The PDK used here is ASAP7 with modified .lib files: the timing, capacitance and power values were changed, while the .lef, .gds and wire RC files are unchanged. All results below are for the modified .lib, and differ from what the original PDK gives.

[src/rtl/gate_sweep_pkg.sv]
// rtl/gate_sweep_pkg.sv - state encoding and course-gate truth tables for gate_sweep_ctrl
package gate_sweep_pkg;

    typedef enum logic [1:0] {
        ST_IDLE  = 2'd0,
        ST_APPLY = 2'd1,
        ST_CHECK = 2'd2,
        ST_DONE  = 2'd3
    } state_t;

    // Bit k is the gate output expected for input vector k, vec = {a, b}
    localparam logic [3:0] EXPECT_NOTA_AND_B = 4'b0010;
    localparam logic [3:0] EXPECT_AND        = 4'b1000;
    localparam logic [3:0] EXPECT_OR         = 4'b1110;
    localparam logic [3:0] EXPECT_XOR        = 4'b0110;

endpackage

[src/rtl/sweep_settle_cnt.sv]
// rtl/sweep_settle_cnt.sv - 8-bit settle down-counter, terminal flag at zero
module sweep_settle_cnt (
    input  logic       clk,
    input  logic       rst_n,
    input  logic       load,
    input  logic       en,
    input  logic [7:0] load_val,
    output logic       tc
);

    logic [7:0] cnt;

    always_ff @(posedge clk) begin
        if (!rst_n) begin
            cnt <= 8'd0;
        end else if (load) begin
            cnt <= load_val;
        end else if (en && (cnt != 8'd0)) begin
            cnt <= cnt - 8'd1;
        end
    end

    assign tc = (cnt == 8'd0);

endmodule

[src/rtl/gate_sweep_ctrl.sv]
// rtl/gate_sweep_ctrl.sv - sweeps a gate through all input vectors and checks it; STOP_ON_ERR_EN ends at first mismatch
module gate_sweep_ctrl
    import gate_sweep_pkg::*;
#(
    parameter int                       N_IN        = 2,
    parameter int                       STEP_CYCLES = 1,
    parameter logic [(1<<N_IN)-1:0]     EXPECT      = EXPECT_NOTA_AND_B
) (
    input  logic            clk,
    input  logic            rst_n,
    input  logic            start,
    input  logic            dut_s,
    output logic [N_IN-1:0] vec,
    output logic            busy,
    output logic            done,
    output logic            pass,
    output logic [N_IN:0]   err_count,
    output logic [N_IN-1:0] first_err
);

`ifdef STOP_ON_ERR_EN
    localparam bit STOP_ON_ERR = 1'b1;
`else
    localparam bit STOP_ON_ERR = 1'b0;
`endif

    localparam logic [N_IN-1:0] VEC_LAST    = '1;
    localparam logic [7:0]      SETTLE_LOAD = 8'(STEP_CYCLES - 1);

    state_t            state, state_nxt;
    logic [N_IN-1:0]   vec_nxt, first_nxt;
    logic [N_IN:0]     err_nxt;
    logic              pass_nxt;
    logic              settle_load, settle_tc, mismatch, sweep_end;

    assign mismatch  = (dut_s != EXPECT[vec]);
    assign sweep_end = (vec == VEC_LAST) || (STOP_ON_ERR && mismatch);

    sweep_settle_cnt u_settle (
        .clk      (clk),
        .rst_n    (rst_n),
        .load     (settle_load),
        .en       (state == ST_APPLY),
        .load_val (SETTLE_LOAD),
        .tc       (settle_tc)
    );

    always_comb begin
        state_nxt   = state;
        vec_nxt     = vec;
        err_nxt     = err_count;
        first_nxt   = first_err;
        pass_nxt    = pass;
        settle_load = 1'b0;
        case (state)
            ST_IDLE, ST_DONE: begin
                if (start) begin
                    state_nxt   = ST_APPLY;
                    vec_nxt     = '0;
                    err_nxt     = '0;
                    first_nxt   = '0;
                    pass_nxt    = 1'b0;
                    settle_load = 1'b1;
                end else begin
                    state_nxt = ST_IDLE;
                end
            end
            ST_APPLY: begin
                if (settle_tc) begin
                    state_nxt = ST_CHECK;
                end
            end
            ST_CHECK: begin
                if (mismatch) begin
                    err_nxt = err_count + 1'b1;
                    if (err_count == '0) begin
                        first_nxt = vec;
                    end
                end
                // pass is resolved on entry to DONE so it is already valid alongside done
                if (sweep_end) begin
                    state_nxt = ST_DONE;
                    pass_nxt  = (err_nxt == '0);
                end else begin
                    state_nxt   = ST_APPLY;
                    vec_nxt     = vec + 1'b1;
                    settle_load = 1'b1;
                end
            end
            default: state_nxt = ST_IDLE;
        endcase
    end

    always_ff @(posedge clk) begin
        if (!rst_n) begin
            state     <= ST_IDLE;
            vec       <= '0;
            err_count <= '0;
            first_err <= '0;
            pass      <= 1'b0;
        end else begin
            state     <= state_nxt;
            vec       <= vec_nxt;
            err_count <= err_nxt;
            first_err <= first_nxt;
            pass      <= pass_nxt;
        end
    end

    assign busy = (state == ST_APPLY) || (state == ST_CHECK);
    assign done = (state == ST_DONE);

endmodule

[config.mk]
export PLATFORM = asap7
export DESIGN_NAME = gate_sweep_ctrl
export DESIGN_NICKNAME = d
export VERILOG_FILES = /design/src/rtl/gate_sweep_pkg.sv /design/src/rtl/sweep_settle_cnt.sv /design/src/rtl/gate_sweep_ctrl.sv
export SDC_FILE = /design/constraint.sdc
export NUM_CORES = 1
export LEC_CHECK = 0
export BC_NLDM_LIB_FILES = /design/modified/asap7sc7p5t_AO_RVT_FF_nldm_211120.lib /design/modified/asap7sc7p5t_INVBUF_RVT_FF_nldm_220122.lib /design/modified/asap7sc7p5t_OA_RVT_FF_nldm_211120.lib /design/modified/asap7sc7p5t_SIMPLE_RVT_FF_nldm_211120.lib /design/modified/asap7sc7p5t_SEQ_RVT_FF_nldm_220123.lib
export CAP_MARGIN = 20
export CORE_MARGIN = 1.2
export CORE_UTILIZATION = 35
export CORNER = BC
export CTS_CLUSTER_DIAMETER = 50
export DETAILED_ROUTE_END_ITERATION = 10
export DONT_BUFFER_PORTS = 1
export GPL_ROUTABILITY_DRIVEN = 0
export GPL_TIMING_DRIVEN = 1
export PLACE_DENSITY = 0.5
export SETUP_SLACK_MARGIN = 2.0
export SLEW_MARGIN = 20
export SYNTH_ARGS = -nofsm -noshare
export SYNTH_HDL_FRONTEND = slang
export SYNTH_HIERARCHICAL = 1
export SYNTH_MINIMUM_KEEP_SIZE = 0
export SYNTH_SLANG_ARGS = --single-unit
[constraint.sdc]
# times in ps, capacitances in fF
create_clock -name clk -period 175 [get_ports clk]
set_clock_uncertainty 5 [all_clocks]
set_input_delay 26.25 -clock clk [delete_from_list [all_inputs] [get_ports clk]]
set_output_delay 26.25 -clock clk [all_outputs]
set_load 1 [all_outputs]
[asap7_excerpts/config.mk]
# From asap7/config.mk (excerpt)
# The design's config.mk overrides what is set with ?=.
export DONT_USE_CELLS          = *x1p*_ASAP7* *xp*_ASAP7*
export DONT_USE_CELLS          += SDF* ICG*
export IO_PLACER_H             ?= M4
export IO_PLACER_V             ?= M5
export MIN_ROUTING_LAYER       ?= M2
export MIN_CLK_ROUTING_LAYER   ?= M4
export MAX_ROUTING_LAYER       ?= M7
[asap7_excerpts/tech.lef]
# From asap7/lef/asap7_tech_1x_201209.lef (excerpt)
LAYER M1
  TYPE ROUTING ;
  DIRECTION VERTICAL ;
  PITCH 0.036 ;
  WIDTH 0.018 ;
END M1
LAYER M2
  TYPE ROUTING ;
  DIRECTION HORIZONTAL ;
  WIDTH 0.018 ;
  PITCH 0.045 0.036 ;
END M2
LAYER M3
  TYPE ROUTING ;
  DIRECTION VERTICAL ;
  PITCH 0.036 ;
  WIDTH 0.018 ;
END M3
LAYER M4
  TYPE ROUTING ;
  DIRECTION HORIZONTAL ;
  PITCH 0.048 ;
  WIDTH 0.024 ;
END M4
LAYER M5
  TYPE ROUTING ;
  DIRECTION VERTICAL ;
  PITCH 0.048 ;
  WIDTH 0.024 ;
END M5
LAYER M6
  TYPE ROUTING ;
  DIRECTION HORIZONTAL ;
  PITCH 0.064 ;
  WIDTH 0.032 ;
END M6
LAYER M7
  TYPE ROUTING ;
  DIRECTION VERTICAL ;
  PITCH 0.064 ;
  WIDTH 0.032 ;
  TYPE ROUTING ;
  DIRECTION VERTICAL ;
END M7
# From asap7/lef/asap7sc7p5t_28_R_1x_220121a.lef (excerpt)
SITE asap7sc7p5t
  CLASS CORE ;
  SIZE 0.054 BY 0.270 ;
END asap7sc7p5t
[asap7_excerpts/setRC.tcl]
# From asap7/setRC.tcl (excerpt)
# kohm/um and fF/um, for estimates until the routed wires are extracted.
set_layer_rc -layer M2 -resistance 4.62311E-02 -capacitance 1.84542E-01
set_layer_rc -layer M3 -resistance 3.63251E-02 -capacitance 1.53955E-01
set_layer_rc -layer M4 -resistance 2.03083E-02 -capacitance 1.89434E-01
set_layer_rc -layer M5 -resistance 1.93005E-02 -capacitance 1.71593E-01
set_layer_rc -layer M6 -resistance 1.18619E-02 -capacitance 1.76146E-01
set_layer_rc -layer M7 -resistance 1.25311E-02 -capacitance 1.47030E-01
set_wire_rc -signal -resistance 3.23151E-02 -capacitance 1.73323E-01
set_wire_rc -clock -resistance 5.13971E-02 -capacitance 1.44549E-01
[asap7_excerpts/modified/cells.lib]
/* modified .lib: these are not the original PDK's values */
/* An excerpt, not the whole library; the values are the modified ones that the flow read. Cells:
   for some kinds of gate, the type with the most total area after synthesis of run 1. It also
   covers part of the worst setup path after layout of run 1. Delay tables are given for some arcs
   of that path, cut to the rows and columns near its slews and loads. Of an arc's conditions, only
   those that set its delay on the path are kept. The other tables are samples, cut to their first
   index points. Units and nominal conditions, the same in each file, are given once. Everything
   else is left out. */
/* /design/modified/asap7sc7p5t_AO_RVT_FF_nldm_211120.lib (modified) */
library (asap7sc7p5t_AO_RVT_FF_nldm_211120) {
  delay_model : table_lookup;
  capacitive_load_unit (1,ff);
  leakage_power_unit : "1pW";
  time_unit : "1ps";
  voltage_unit : "1V";
  input_threshold_pct_fall : 50;
  input_threshold_pct_rise : 50;
  nom_voltage : 0.77;
  output_threshold_pct_fall : 50;
  output_threshold_pct_rise : 50;
  slew_lower_threshold_pct_fall : 10;
  slew_lower_threshold_pct_rise : 10;
  slew_upper_threshold_pct_fall : 90;
  slew_upper_threshold_pct_rise : 90;
  lu_table_template (delay_template_7x7_x1) {
    variable_1 : input_net_transition;
    variable_2 : total_output_net_capacitance;
  }
  cell (AO21x1_ASAP7_75t_R) {
    area : 0.08748;
    leakage_power () {
      value : 60.6912;
    }
    pin (Y) {
      direction : output;
      function : "(A1 * A2) + (B)";
      max_capacitance : 46.08;
      timing () {
        related_pin : "B";
        timing_sense : positive_unate;
        timing_type : combinational;
        when : "(!A1 * A2)";
        cell_fall (delay_template_7x7_x1) {
          index_1 ("20, 40");
          index_2 ("1.44, 2.88");
          values ( \
            "12.4414, 14.7618", \
            "14.4602, 16.8283" \
          );
        }
      }
    }
    pin (A1) {
      direction : input;
      capacitance : 0.452606;
    }
    pin (A2) {
      direction : input;
      capacitance : 0.462946;
    }
    pin (B) {
      direction : input;
      capacitance : 0.463158;
    }
  }
}
/* /design/modified/asap7sc7p5t_INVBUF_RVT_FF_nldm_220122.lib (modified) */
library (asap7sc7p5t_INVBUF_RVT_FF_nldm_211120) {
  lu_table_template (delay_template_7x7_x1) {
    variable_1 : input_net_transition;
    variable_2 : total_output_net_capacitance;
  }
  cell (BUFx2_ASAP7_75t_R) {
    area : 0.0729;
    leakage_power () {
      value : 36.531;
    }
    pin (Y) {
      direction : output;
      function : "A";
      max_capacitance : 92.16;
    }
    pin (A) {
      direction : input;
      capacitance : 0.542419;
    }
  }
  cell (BUFx3_ASAP7_75t_R) {
    area : 0.08748;
    pin (Y) {
      direction : output;
      function : "A";
      max_capacitance : 92.16;
      timing () {
        related_pin : "A";
        timing_sense : positive_unate;
        timing_type : combinational;
        cell_rise (delay_template_7x7_x1) {
          index_1 ("5, 10");
          index_2 ("5.76, 11.52");
          values ( \
            "10.5095, 13.9641", \
            "11.4819, 14.9315" \
          );
        }
      }
    }
    pin (A) {
      direction : input;
      capacitance : 0.651902;
    }
  }
  cell (INVx1_ASAP7_75t_R) {
    area : 0.04374;
    leakage_power () {
      value : 22.179;
    }
    pin (Y) {
      direction : output;
      function : "!A";
      max_capacitance : 46.08;
      timing () {
        related_pin : "A";
        timing_sense : negative_unate;
        timing_type : combinational;
        cell_rise (delay_template_7x7_x1) {
          index_1 ("5, 10, 20");
          index_2 ("1.44, 2.88");
          values ( \
            "3.62383, 5.57869", \
            "4.47393, 6.41998", \
            "5.89285, 8.19789" \
          );
        }
      }
    }
    pin (A) {
      direction : input;
      capacitance : 0.670042;
    }
  }
}
/* /design/modified/asap7sc7p5t_OA_RVT_FF_nldm_211120.lib (modified) */
library (asap7sc7p5t_OA_RVT_FF_nldm_211120) {
  lu_table_template (delay_template_7x7_x1) {
    variable_1 : input_net_transition;
    variable_2 : total_output_net_capacitance;
  }
  cell (OA211x2_ASAP7_75t_R) {
    area : 0.11664;
    leakage_power () {
      value : 43.948;
    }
    pin (Y) {
      direction : output;
      function : "(A1 * B * C) + (A2 * B * C)";
      max_capacitance : 92.16;
    }
    pin (A1) {
      direction : input;
      capacitance : 0.35717;
    }
    pin (A2) {
      direction : input;
      capacitance : 0.376477;
    }
    pin (B) {
      direction : input;
      capacitance : 0.288431;
    }
    pin (C) {
      direction : input;
      capacitance : 0.295192;
    }
  }
  cell (OA21x2_ASAP7_75t_R) {
    area : 0.10206;
    pin (Y) {
      direction : output;
      function : "(A1 * B) + (A2 * B)";
      max_capacitance : 92.16;
      timing () {
        related_pin : "A1";
        timing_sense : positive_unate;
        timing_type : combinational;
        cell_rise (delay_template_7x7_x1) {
          index_1 ("5, 10, 20");
          index_2 ("1.44, 2.88");
          values ( \
            "12.7819, 14.85", \
            "13.9762, 16.0448", \
            "16.2661, 18.3134" \
          );
        }
      }
    }
    pin (A1) {
      direction : input;
      capacitance : 0.408116;
    }
    pin (A2) {
      direction : input;
      capacitance : 0.428003;
    }
    pin (B) {
      direction : input;
      capacitance : 0.419972;
    }
  }
}
/* /design/modified/asap7sc7p5t_SIMPLE_RVT_FF_nldm_211120.lib (modified) */
library (asap7sc7p5t_SIMPLE_RVT_FF_nldm_250407) {
  lu_table_template (delay_template_7x7) {
    variable_1 : input_net_transition;
    variable_2 : total_output_net_capacitance;
  }
  power_lut_template (power_template_7x7) {
    variable_1 : input_transition_time;
    variable_2 : total_output_net_capacitance;
  }
  cell (AND4x1_ASAP7_75t_R) {
    area : 0.10206;
    cell_leakage_power : 27.9905;
    leakage_power () {
      value : 27.9905;
    }
    pin (Y) {
      direction : output;
      function : "(A * B * C * D)";
      max_capacitance : 46.08;
      timing () {
        related_pin : "A";
        timing_sense : positive_unate;
        timing_type : combinational;
        cell_rise (delay_template_7x7) {
          index_1 ("5, 10, 20");
          index_2 ("0.72, 1.44");
          values ( \
            "14.0854, 16.2205", \
            "14.942, 17.0762", \
            "16.8595, 18.984" \
          );
        }
      }
      internal_power () {
        related_pin : "D";
        rise_power (power_template_7x7) {
          index_1 ("5, 10");
          index_2 ("0.72, 1.44, 2.88");
          values ( \
            "0.279541, 0.284837, 0.293573", \
            "0.272357, 0.277551, 0.285935" \
          );
        }
      }
    }
    pin (A) {
      direction : input;
      capacitance : 0.65759;
    }
    pin (B) {
      direction : input;
      capacitance : 0.613859;
    }
    pin (C) {
      direction : input;
      capacitance : 0.612111;
    }
    pin (D) {
      direction : input;
      capacitance : 0.630056;
    }
  }
  cell (NAND2x1_ASAP7_75t_R) {
    area : 0.08748;
    cell_leakage_power : 36.5114;
    leakage_power () {
      value : 36.5114;
    }
    pin (Y) {
      direction : output;
      function : "(!A) + (!B)";
      max_capacitance : 46.08;
      timing () {
        related_pin : "A";
        timing_sense : negative_unate;
        timing_type : combinational;
        cell_rise (delay_template_7x7) {
          index_1 ("5, 10");
          index_2 ("0.72, 1.44, 2.88");
          values ( \
            "4.49787, 5.65918, 7.91659", \
            "5.44851, 6.61676, 8.88954" \
          );
        }
      }
      internal_power () {
        related_pin : "B";
        rise_power (power_template_7x7) {
          index_1 ("5, 10, 20");
          index_2 ("0.72, 1.44");
          values ( \
            "0.134676, 0.147244", \
            "0.122832, 0.133737", \
            "0.118645, 0.125169" \
          );
        }
      }
    }
    pin (A) {
      direction : input;
      capacitance : 1.08977;
    }
    pin (B) {
      direction : input;
      capacitance : 1.09136;
    }
  }
  cell (NOR2x1_ASAP7_75t_R) {
    area : 0.08748;
    pin (Y) {
      direction : output;
      function : "(!A * !B)";
      max_capacitance : 46.08;
      timing () {
        related_pin : "B";
        timing_sense : negative_unate;
        timing_type : combinational;
        cell_fall (delay_template_7x7) {
          index_1 ("10, 20, 40");
          index_2 ("2.88, 5.76");
          values ( \
            "11.0697, 17.0543", \
            "13.7371, 19.8099", \
            "17.6065, 25.1276" \
          );
        }
      }
    }
    pin (A) {
      direction : input;
      capacitance : 0.729925;
    }
    pin (B) {
      direction : input;
      capacitance : 0.739807;
    }
  }
  cell (NOR3x1_ASAP7_75t_R) {
    area : 0.16038;
    cell_leakage_power : 31.5164;
    leakage_power () {
      value : 31.5164;
    }
    pin (Y) {
      direction : output;
      function : "(!A * !B * !C)";
      max_capacitance : 46.08;
    }
    pin (A) {
      direction : input;
      capacitance : 0.961604;
    }
    pin (B) {
      direction : input;
      capacitance : 0.935648;
    }
    pin (C) {
      direction : input;
      capacitance : 0.909324;
    }
  }
  cell (OR3x1_ASAP7_75t_R) {
    area : 0.08748;
    cell_leakage_power : 49.5086;
    leakage_power () {
      value : 49.5086;
    }
    pin (Y) {
      direction : output;
      function : "(A) + (B) + (C)";
      max_capacitance : 46.08;
      timing () {
        related_pin : "A";
        timing_sense : positive_unate;
        timing_type : combinational;
        cell_rise (delay_template_7x7) {
          index_1 ("5, 10");
          index_2 ("0.72, 1.44");
          values ( \
            "7.78871, 9.41156", \
            "8.88592, 10.5108" \
          );
        }
      }
    }
    pin (A) {
      direction : input;
      capacitance : 0.660232;
    }
    pin (B) {
      direction : input;
      capacitance : 0.619319;
    }
    pin (C) {
      direction : input;
      capacitance : 0.652731;
    }
  }
  cell (TIELOx1_ASAP7_75t_R) {
    area : 0.04374;
    cell_leakage_power : 1.06099;
    leakage_power () {
      value : 1.06099;
    }
    pin (L) {
      direction : output;
      function : "0";
    }
  }
  cell (XNOR2x2_ASAP7_75t_R) {
    area : 0.16038;
    cell_leakage_power : 78.7262;
    leakage_power () {
      value : 78.7262;
    }
    pin (Y) {
      direction : output;
      function : "(A * B) + (!A * !B)";
      max_capacitance : 92.16;
    }
    pin (A) {
      direction : input;
      capacitance : 0.984838;
    }
    pin (B) {
      direction : input;
      capacitance : 0.923049;
    }
  }
  cell (XOR2x2_ASAP7_75t_R) {
    area : 0.16038;
    pin (Y) {
      direction : output;
      function : "(A * !B) + (!A * B)";
      max_capacitance : 92.16;
      timing () {
        related_pin : "B";
        timing_sense : non_unate;
        timing_type : combinational;
        cell_rise (delay_template_7x7) {
          index_1 ("10, 20");
          index_2 ("2.88, 5.76");
          values ( \
            "24.3755, 28.2636", \
            "26.9489, 30.839" \
          );
        }
      }
    }
    pin (A) {
      direction : input;
      capacitance : 0.906202;
    }
    pin (B) {
      direction : input;
      capacitance : 0.984383;
    }
  }
}
/* /design/modified/asap7sc7p5t_SEQ_RVT_FF_nldm_220123.lib (modified) */
library (asap7sc7p5t_SEQ_RVT_FF_nldm_220123) {
  lu_table_template (delay_template_7x7) {
    variable_1 : input_net_transition;
    variable_2 : total_output_net_capacitance;
  }
  power_lut_template (passive_power_template_7x1) {
    variable_1 : input_transition_time;
  }
  cell (DFFHQNx1_ASAP7_75t_R) {
    area : 0.2916;
    leakage_power () {
      value : 93.4328;
    }
    pin (QN) {
      direction : output;
      function : "IQN";
      max_capacitance : 46.08;
      timing () {
        related_pin : "CLK";
        timing_sense : non_unate;
        timing_type : rising_edge;
        cell_rise (delay_template_7x7) {
          index_1 ("5, 10, 20");
          index_2 ("1.44, 2.88, 5.76");
          values ( \
            "33.7484, 38.7049, 47.001", \
            "35.1436, 40.1057, 48.4205", \
            "37.5147, 42.4703, 50.7678" \
          );
        }
      }
    }
    pin (CLK) {
      direction : input;
      capacitance : 0.375847;
      internal_power () {
        when : "(!D * !QN)";
        fall_power (passive_power_template_7x1) {
          index_1 ("5, 10");
          values ( \
            "0.554753, 0.550275" \
          );
        }
      }
    }
    pin (D) {
      direction : input;
      capacitance : 0.447372;
    }
    ff (IQN,IQNN) {
      clocked_on : "CLK";
      next_state : "!D";
    }
  }
}
Results with the modified .lib:
## Word-level counts from Yosys, hierarchy flattened

Cells that the tools add are included.

- Flip-flop bits (word level): 18
- Word-level logic and storage cells: 58
- Output and inout bits: 10

- Reductions and logical operators: 14
- Eq/ne operators: 11
- $add $sub $neg: 3
- Bitwise operators: 1
- $lt $le $gt $ge: 1
- Mux-type cells: 22

Operators with widths:

| cell | count |
|---|---|
| 2-bit 2-to-1 mux | 6 |
| 2-bit inequality test (second input constant) | 6 |
| 3-bit 2-to-1 mux | 3 |
| 8-bit logical NOT | 1 |
| 2-bit case mux with 2 select lines | 2 |
| 8-bit nonzero test | 1 |
| 8-bit by 1-bit subtractor with 8-bit output (second input constant) | 1 |
| 2-bit == test (second input constant) | 3 |
| 3-bit logical NOT | 2 |
| 1-bit 2-to-1 mux | 6 |
| 2-bit case mux with 3 select lines | 1 |
| 3-bit case mux with 2 select lines | 1 |
| 3-bit AND reduction | 2 |
| 1-bit case mux with 2 select lines | 2 |
| 4-bit AND reduction | 1 |
| 2-bit OR reduction | 2 |
| 3-bit by 1-bit adder with 3-bit output (second input constant) | 1 |
| 2-bit by 3-bit < comparator with 1-bit output (second input constant) | 1 |
| 2-bit by 1-bit adder with 2-bit output (second input constant) | 1 |
| 1-bit binary-select mux with 2-bit select | 1 |
| 2-bit by 1-bit == test with 1-bit output (second input constant) | 1 |
| 2-bit logical NOT | 1 |
| 2-bit AND reduction | 1 |
| 2-bit nonzero test | 1 |
| other kinds (4) | 4 |

## Longest topological paths before layout

Gate-level depths: netlist of run 1.

- Depth in word-level cells: 8
- Gate-level depth with buffers: 10
- Depth with buffers taken out: 7

## By module

Netlist of run 1, hierarchy kept.

Modules (own cells, without submodules):

| module | area an instance (um^2) | sequential area each (um^2) | instances | cells an instance |
|---|---|---|---|---|
| gate_sweep_ctrl | 10.177 | 2.916 | 1 | 88 |
| sweep_settle_cnt | 8.763 | 2.333 | 1 | 70 |

## Least setup slack after synthesis of run 1

No wires, ideal clock.

- Kind: reg2reg
- Start: reg state[1]
- End: reg u_settle.cnt[6]
- Arrival time: 149.5 ps
- Clock period less this slack: 167.8 ps
- Cell stages (with the launch flop): 10
- Setup slack: 7.2 ps
- Library setup time: 13.3 ps
- Cells stage by stage: DFFHQNx1 -> BUFx6f -> XOR2x2 -> NOR2x1 -> AO21x1 -> INVx1 -> AND5x2 -> AO32x1 -> OA21x2 -> BUFx6f

- Word-level cells in the longest chain between the ends: 4
- Elaborated cells on any way between the ends: 8

Ends and longest elaborated chain:

| item | RTL line | source |
|---|---|---|
| from (decl) | gate_sweep_ctrl.sv:30 | `state_t state, state_nxt;` |
| from (signal assigned) | gate_sweep_ctrl.sv:102 | `state <= state_nxt;` |
| 2-bit == test or 2-bit logical NOT (tied branches) | gate_sweep_ctrl.sv:55 | `case (state)` |
| 2-bit OR reduction | gate_sweep_ctrl.sv:55 |  |
| 1-bit case mux with 2 select lines * | gate_sweep_ctrl.sv:55 |  |
| net settle_load | gate_sweep_ctrl.sv:34 | `logic settle_load, settle_tc, mismatch, sweep_end;` |
| 2-bit OR reduction (no source line) * | -- |  |
| to (signal assigned) | sweep_settle_cnt.sv:17 | `cnt <= load_val;` |
| to (signal assigned) | sweep_settle_cnt.sv:19 | `cnt <= cnt - 8'd1;` |
| to (decl) | sweep_settle_cnt.sv:11 | `logic [7:0] cnt;` |

Mark *: on every way through the listed nets, which the timed path passes. The rest lies on a longest branch.
A chain may end at the register's enable or synchronous reset.

## Worst setup path in the final report of run 1

- Start: reg state[1]
- End: reg u_settle.cnt[3]

Same word-level chain as after synthesis.

## Use of the excerpt's cells after synthesis of run 1

Cells by type:

| cell | count | area (um^2) |
|---|---|---|
| DFFHQNx1 | 18 | 5.249 |
| NAND2x1 | 12 | 1.050 |
| AND4x1 | 10 | 1.021 |
| AO21x1 | 10 | 0.875 |
| INVx1 | 20 | 0.875 |
| OA211x2 | 7 | 0.816 |
| OA21x2 | 8 | 0.816 |
| BUFx2 | 10 | 0.729 |
| NOR3x1 | 3 | 0.481 |
| OR3x1 | 4 | 0.350 |
| XNOR2x2 | 2 | 0.321 |
| XOR2x2 | 2 | 0.321 |
| BUFx3 | 3 | 0.262 |
| NOR2x1 | 3 | 0.262 |
| TIELOx1 | 1 | 0.044 |
| types not in the excerpt (17) | 45 | 5.468 |
| total | 158 | 18.939 |

## Cell delays on the worst setup path of the routed design of run 1

Extracted parasitics: loads include the wires, and delays are computed at the effective capacitance, not at the whole load.

- Kind: reg2reg
- Clock arrival at the launching flip-flop: 20.0 ps

Arcs:

| cell | arc | edge in and out | input wire delay (ps) | input slew (ps) | fanout | load (fF) | cell delay (ps) |
|---|---|---|---|---|---|---|---|
| DFFHQNx1 | CLK->QN | rise->rise | 0.0 | 13.5 | 2 | 1.78 | 37.1 |
| XOR2x2 | B->Y | rise->rise | 0.1 | 17.8 | 4 | 3.57 | 27.2 |
| NOR2x1 | B->Y | rise->fall | 0.3 | 13.5 | 4 | 3.84 | 13.7 |
| AO21x1 | B->Y | fall->fall | 0.6 | 21.3 | 2 | 1.62 | 12.8 |
| INVx1 | A->Y | fall->rise | 0.2 | 7.3 | 2 | 1.80 | 4.4 |
| BUFx3 | A->Y | rise->rise | 0.1 | 6.7 | 12 | 9.17 | 11.9 |
| OA21x2 | A1->Y | rise->rise | 2.4 | 16.6 | 1 | 0.45 | 14.1 |
| OA211x2 | C->Y | rise->rise | 0.0 | 4.8 | 1 | 0.51 | 14.8 |

- Arrival time: 159.7 ps
- Required time: 184.1 ps
- Setup slack: 24.4 ps

Results with the modified .lib:
==> results of run 1 <==
[registers in the layout, summed over array words and instances, names as in the netlist]
name,count
vec,2
state,2
err_count,3
pass,1
first_err,2
u_settle/cnt,8
[worst max-delay path, delay by kind of cell, from the launching register on]
kind            cells  cell delay (ps)
compound gates      3               42
xor+xnor            1               27
buf+inv             2               16
flops               1               37
simple gates        1               14
[logic make-up (layout without fill, tap and decap cells)]
logic type | count (synthesis) | count (layout) | synth area share [%]
other | 1 | 9 | 0.231
and+or+nand+nor | 57 | 57 | 30.8
DFF | 18 | 18 | 27.7
xor gates and xnor gates | 4 | 4 | 3.39
AOI/OAI and AO/OA | 40 | 40 | 24.7
buffers and inverters | 38 | 35 | 13.2
[layout by cell type (no fill, tap or decap), types with 2 or more instances in the layout]
| master | synthesis | layout |
|---|---|---|
| OR2x2 | 3 | 3 |
| BUFx2 | 10 | 6 |
| OAI21x1 | 4 | 4 |
| NOR2x1 | 3 | 3 |
| OR3x1 | 4 | 4 |
| DFFHQNx1 | 18 | 18 |
| AND2x2 | 7 | 7 |
| AND4x1 | 10 | 10 |
| AO32x1 | 3 | 3 |
| TIELOx1 | 1 | 9 |
| AND3x1 | 7 | 7 |
| BUFx3 | 3 | 7 |
| NAND2x1 | 12 | 12 |
| OA21x2 | 8 | 8 |
| AOI21x1 | 2 | 2 |
| XNOR2x2 | 2 | 2 |
| AND4x2 | 4 | 4 |
| XOR2x2 | 2 | 2 |
| AO21x1 | 10 | 10 |
| AOI211x1 | 4 | 4 |
| INVx1 | 20 | 21 |
| OA211x2 | 7 | 7 |
| NOR3x1 | 3 | 3 |
[layer usage]
metal / global-route usage (%) / wire length (um)
M4: 1.84 / 30
M3: 8.70 / 168
M7: 0 / 0
M5: 1.39 / 9
M6: 0 / 0
M2: 10.9 / 152
[area by class of cell]
cell class                 instances  area share (%)
sequential                        18            25.8
inverter                          21            4.66
tap                               52            7.45
timing repair buffer              10            4.08
clock inverter                     1           0.215
tie                                9            1.93
clock buffer                       3            1.07
multi-input combinational        101            54.8
[stage by stage]
stage / hold slack, ps / instances / setup slack, ps / area, sq um / total power, W
after detailed placement: 20.3 / 208 / 20.8 / 19.9 / 0.000304
after CTS: 0.126 / 214 / 25.6 / 20.3 / 0.000366
after global routing: 2.20 / 215 / 19.1 / 20.4 / 0.000380
after global placement: 20.4 / 208 / 23.1 / 19.9 / 0.000304
final: 4.52 / 215 / 24.4 / 20.4 / 0.000363
after floorplan: 18.7 / 166 / 7.19 / 19.3 / 0.000301
[worst max-delay path by stage]
| stage | to | slack [ps] | depth (start not counted) |
|---|---|---|---|
| 6_report | u_settle/cnt[3] | 24 | 7 |
| 5_1_grt | u_settle/cnt[3] | 19 | 7 |
| 4_1_cts | u_settle/cnt[3] | 26 | 7 |
| 3_5_place_dp | u_settle/cnt[5] | 21 | 7 |
| 3_3_place_gp | u_settle/cnt[5] | 23 | 7 |
| 2_1_floorplan | u_settle/cnt[6] | 7 | 9 |
[power by group]
group           total, W  internal, W  switching (W)
clock network  0.0000591    0.0000165      0.0000426
registers       0.000150     0.000137      0.0000130
logic           0.000154    0.0000629      0.0000906
total           0.000363     0.000217       0.000146
==> impl_summary.log, run 1 <==
INFO  metric grt_start_max_net_pins = 17
INFO  metric critical_path_arrival = 160 ps
INFO  metric clockRootBuffer = BUFx2
INFO  metric worst_hold_startpoint = rst_n
INFO  metric maxClockFrequency = 6640 MHz
INFO  metric timing_hold_violations_final = 0
INFO  metric total_leakage_power = 6.51 nW
INFO  metric synth_cells = 158
INFO  metric asyncSetResetFlopFracSynth = 0%
INFO  metric die_h = 9.76 um
INFO  metric post_route_cells_drive_above_1_share = 30.7%
INFO  metric dpl.hpwl = 256 um
INFO  metric crit_required = 184 ps
INFO  metric critPathMaxFanout = 12
INFO  metric die_area = 95.2 sq um
INFO  metric setup.worst_path.end_class = flip-flop
INFO  metric reg2reg_to = u_settle/cnt[3]
INFO  metric routed-via-count = 1,391
INFO  metric cts_htree_levels = 1
INFO  metric tightestPinTransition = 45.5 ps
INFO  metric worstHoldPathType = in -> reg
INFO  metric yosys.area.top_type = DFFHQNx1
INFO  metric synth.area.top_cells = DFFHQNx1 28%, NAND2x1 5.5%, AND4x1 5.4%, AO21x1 4.6%, INVx1 4.6%
INFO  metric cts_hold_buf = 2
INFO  metric synth_common_cells = 20 x INVx1, 18 x DFFHQNx1, 12 x NAND2x1
INFO  metric drv.max_cap_violation_count = 0
INFO  metric final_net_count = 168
INFO  metric type_of_the_worst_setup_path = reg -> reg
INFO  metric post-route-util = 39.8%
INFO  metric yosysMostFrequentCell = INVx1
INFO  metric crit_chain = XOR2x2, NOR2x1, AO21x1, INVx1, BUFx3, OA21x2, OA211x2
INFO  metric slew_headroom = 85.8%
INFO  metric wl_per_cell = 1.68 um
INFO  metric regToRegStartpoint = state[1]
INFO  metric final_min_period = 151 ps
INFO  metric synth_area = 18.9 sq um
INFO  metric ys_types = 32
INFO  metric synth-seq-cells = 18
INFO  metric num_antenna_cells = 0
INFO  metric powerDensity = 17,800 nW/um^2
INFO  metric finalSetupViolCount = 0
INFO  metric initial_utilization = 37.0%
INFO  metric min_to = err_count[0]
INFO  metric worst_setup_hold_path_clk_slew = 14 ps
INFO  metric yosysTopAreaCellShare = 27.7%
INFO  metric numCtsBuffers = 3
INFO  metric r2r_setup_slack = 24 ps
INFO  metric flow.area_growth_from_synthesis = 7.47%
INFO  metric n_fill_cell = 267
INFO  metric drtPass1Iterations = 3
INFO  metric crit_slowest_cell = DFFHQNx1
INFO  metric highest_ir_drop_seen_on_vdd = 3.07 mV
INFO  metric finalCritPeriodShare = 86.1%
INFO  metric antenna_violating_nets_post_route = 0
INFO  metric vias_in_the_first_global_route = 1,224
INFO  metric synth_area_per_cell = 0.120 sq um
INFO  metric finalSetupTns = 0 ps
INFO  metric yosysWarningCount = 33
INFO  metric yosysSeqAreaShare = 27.7%
INFO  metric worst_setup_path_startpoint = state[1]
INFO  metric core = 51.2 sq um
INFO  metric cts_post_setup_buffers_inserted = 0
INFO  metric multiInputGateArea = 11.2 sq um
INFO  metric critPathLaunchType = flip-flop
INFO  metric final-seq-area = 5.25 sq um
INFO  metric io_pins = 14
INFO  metric max_stage_delay = 37 ps
INFO  metric vias_per_cell = 6.47
INFO  metric first_pass_grt_wire_length = 586 um
INFO  metric globalRouteOverflowTotal = 0
INFO  metric drv_slew = 0
INFO  metric postCtsResizedCells = 0
INFO  metric drcViolationCount = 0
INFO  metric outcome = complete, no violations
INFO  metric hold_depth = 1
INFO  metric drt_iter0_drc = 17
INFO  metric ff2ff_path_depth = 7
INFO  metric fp.dieW = 9.76 um
INFO  metric grtUsageTotal = 4.71%
INFO  metric routed_wl = 361 um
INFO  metric dominantRegCellSynth = DFFHQNx1
INFO  metric tritoncts = built
INFO  metric grt_setup_unrepaired = no
INFO  metric clockBufferDepth = 2
INFO  metric rows = 26
INFO  metric cts.sinks = 18
INFO  metric clk_latency = 20 ps
INFO  metric buffer_ports.inserted = 0
Power figures use the tool's default switching activity.
==> run 2, diff against run 1 <==
--- a/constraint.sdc
+++ b/constraint.sdc
@@ -4,3 +4,3 @@
 set_input_delay 26.25 -clock clk [delete_from_list [all_inputs] [get_ports clk]]
 set_output_delay 26.25 -clock clk [all_outputs]
-set_load 1 [all_outputs]
+set_load 5 [all_outputs]
Results with the modified .lib:
==> impl_summary.log, run 2 (synthesis results as in run 1) <==
INFO  metric largest_register_ffs = 8 (unchanged)
INFO  metric total_leakage_power = 6.57 nW (+0.93%)
INFO  metric type_of_the_worst_setup_path = reg -> reg
INFO  metric tightestPinTransition = 45.5 ps (-0.00342 ps)
INFO  metric highest_ir_drop_seen_on_vdd = 2.86 mV (-6.7%)
INFO  metric clockPowerShare = 15.6% (-0.7 points)
INFO  metric postCtsResizedCells = 0 (unchanged)
INFO  metric drtPass1Iterations = 2 (-1)
INFO  metric core = 51.2 sq um (unchanged)
INFO  metric vias_in_the_first_global_route = 1,271 (+3.8%)
INFO  metric instances_no_fill = 216 (+0.47%)
INFO  metric setup_slack = 33.3 ps (+8.91 ps)
INFO  metric internal-power = 0.000218 W (+0.87%)
INFO  metric numCtsBuffers = 3 (unchanged)
INFO  metric grt_start_max_net_pins = 20 (+3)
INFO  metric initial_utilization = 37.0% (unchanged)
INFO  metric dr_wl_m3 = 165 um (-1.8%)
INFO  metric num_antenna_cells = 0 (unchanged)
INFO  metric post-route-util = 40.1% (+0.28 points)
INFO  metric antenna_violating_nets_post_route = 0 (unchanged)
INFO  metric drcViolationCount = 0 (unchanged)
INFO  metric grtUsageTotal = 4.61% (-0.096 points)
INFO  metric buffer_ports.inserted = 0 (unchanged)
INFO  metric mostFrequentLayoutCell = INVx1
INFO  metric critPathMaxFanout = 12 (unchanged)
INFO  metric finalSetupTns = 0 ps (unchanged)
INFO  metric place.detailed.instances = 209 (+0.48%)
INFO  metric clockRootBuffer = BUFx2
INFO  metric crit_slowest_cell = DFFHQNx1
INFO  metric final_cell_mix = 21 x INVx1, 18 x DFFHQNx1, 12 x NAND2x1, 10 x AO21x1, 10 x AND4x1
INFO  metric flow.area_growth_from_synthesis = 8.24%
INFO  metric top_regs = u_settle/cnt x8, err_count x3
INFO  metric switching_power = 0.000148 W (+1.3%)
INFO  metric drv.max_cap_violation_count = 0 (unchanged)
INFO  metric timing_hold_violations_final = 0 (unchanged)
INFO  metric fin_total_pwr = 0.000367 W (+1.1%)
INFO  metric hold_depth = 1 (unchanged)
INFO  metric cts_post_setup_buffers_inserted = 0 (unchanged)
INFO  metric die_h = 9.76 um (unchanged)
INFO  metric cp.buffers_inverters = 4 (+2)
INFO  metric final_net_count = 169 (+0.60%)
INFO  metric max_stage_delay = 36 ps (-2 ps)
INFO  metric setup.worst_path.end_class = flip-flop
INFO  metric dr_wl_m4 = 27 um (-10%)
INFO  metric drt_iter0_drc = 36 (+19)
INFO  metric finalSetupViolCount = 0 (unchanged)
INFO  metric worst_setup_hold_path_clk_slew = 13 ps (about the same)
INFO  metric critical-path-top-cell-by-count = BUFx3
INFO  metric tritoncts = built
INFO  metric slew_headroom = 85.8% (about the same)
INFO  metric crit_required = 188 ps (+4 ps)
INFO  metric dpl.hpwl = 257 um (+0.59%)
INFO  metric n_fill_cell = 272 (+1.9%)
INFO  metric clk_latency = 20 ps (about the same)
INFO  metric finalCritPeriodShare = 81.0% (-5.1 points)
INFO  metric maxClockFrequency = 7060 MHz (+6.3%)
INFO  metric post_route_cells_drive_above_1_share = 31.7% (+1.0 points)
INFO  metric die_area = 95.2 sq um (unchanged)
INFO  metric r2r_setup_slack = 33 ps (+9 ps)
INFO  metric worst-path-stages = 8 (+1)
INFO  metric critical_path_arrival = 155 ps (-5 ps)
INFO  metric routed_wl = 355 um (-1.7%)
INFO  metric cts.sinks = 18 (unchanged)
INFO  metric switching_share_of_power = 40.4% (+0.11 points)
INFO  metric final_min_period = 142 ps (-8.91 ps)
INFO  metric ff2ff_path_depth = 8 (+1)
INFO  metric routedLengthm2 = 151 um (-0.66%)
INFO  metric rows = 26 (unchanged)
INFO  metric cts_hold_buf = 3 (+1)
INFO  metric grt_setup_unrepaired = no
INFO  metric powerDensity = 17,900 nW/um^2 (+0.34%)
INFO  metric cts_htree_levels = 1 (unchanged)
INFO  metric drv_slew = 0 (unchanged)
INFO  metric cp_top_delay_family = compound AO/OA/AOI/OAI gates
INFO  metric pre_cts_ws = 29.3 ps (+8.48 ps)
INFO  metric pwr-share-seq = 41.0% (-0.4 points)
INFO  metric combinationalPowerShare = 43.4% (+1.1 points)
INFO  metric largest_register = u_settle/cnt
INFO  metric vias_per_cell = 6.25 (-3.5%)
INFO  metric first_pass_grt_wire_length = 580 um (-1.0%)
INFO  metric worstHoldPathType = in -> reg
INFO  metric routed-via-count = 1,349 (-3.0%)
INFO  metric outcome = complete, no violations
INFO  metric critPathLaunchType = flip-flop
INFO  metric clockBufferDepth = 2 (unchanged)
INFO  metric fp.dieW = 9.76 um (unchanged)
INFO  metric crit_chain = BUFx3, INVx3, AND2x2, AO21x1, INVx1, BUFx3, OA211x2, OA21x2
INFO  metric wl_per_cell = 1.64 um (-2.1%)
INFO  metric globalRouteOverflowTotal = 0 (unchanged)
INFO  metric io_pins = 14 (unchanged)
==> run 2: final cells by class <==
cell class | count | area [sq um] | area share [%]
multi-input cells | 101 | 11.2 | 54.7
flip-flops and latches | 18 | 5.25 | 25.6
well taps | 52 | 1.52 | 7.40
inverters | 21 | 0.948 | 4.62
repair buffers | 11 | 0.919 | 4.48
tie cells | 9 | 0.394 | 1.92
clock buffers | 3 | 0.219 | 1.07
clock inverters | 1 | 0.0437 | 0.213
==> run 2: per-stage QoR <==
stage / hold WS, ps / area (sq um)
detailed placement: 21.4 / 20.0
floorplan: 18.7 / 19.3
CTS: 0.272 / 20.5
global placement: 21.8 / 20.0
global route: 1.21 / 20.5
finish: 2.99 / 20.5
==> run 2: power by group through the flow <==
stage                     registers [W]  clock network, W  logic (W)
after detailed placement       0.000154                 0   0.000157
final                          0.000150         0.0000573   0.000159
after floorplan                0.000156                 0   0.000149
after global routing           0.000151         0.0000645   0.000169
after CTS                      0.000150         0.0000600   0.000159
after global placement         0.000154                 0   0.000157
==> run 2: metal layers <==
layer	global-route usage [%]	share of wire [%]
M7	0	0
M6	0	0
M5	1.09	2.5
M4	2.14	7.6
M3	8.99	46
M2	10.1	43
==> run 2: worst paths after layout <==
kind                   start               to
min reg2reg  u_settle/cnt[7]  u_settle/cnt[7]
min                    rst_n     err_count[1]
max reg2reg         state[1]  u_settle/cnt[6]
max                 state[1]  u_settle/cnt[6]
==> run 2: worst register-to-register path: cells and delay by family (launching register included) <==
family	cells	stage delay, ps
AOI/OAI and AO/OA	3	48
buffers and inverters	4	35
DFF	1	35
and+or+nand+nor	1	16
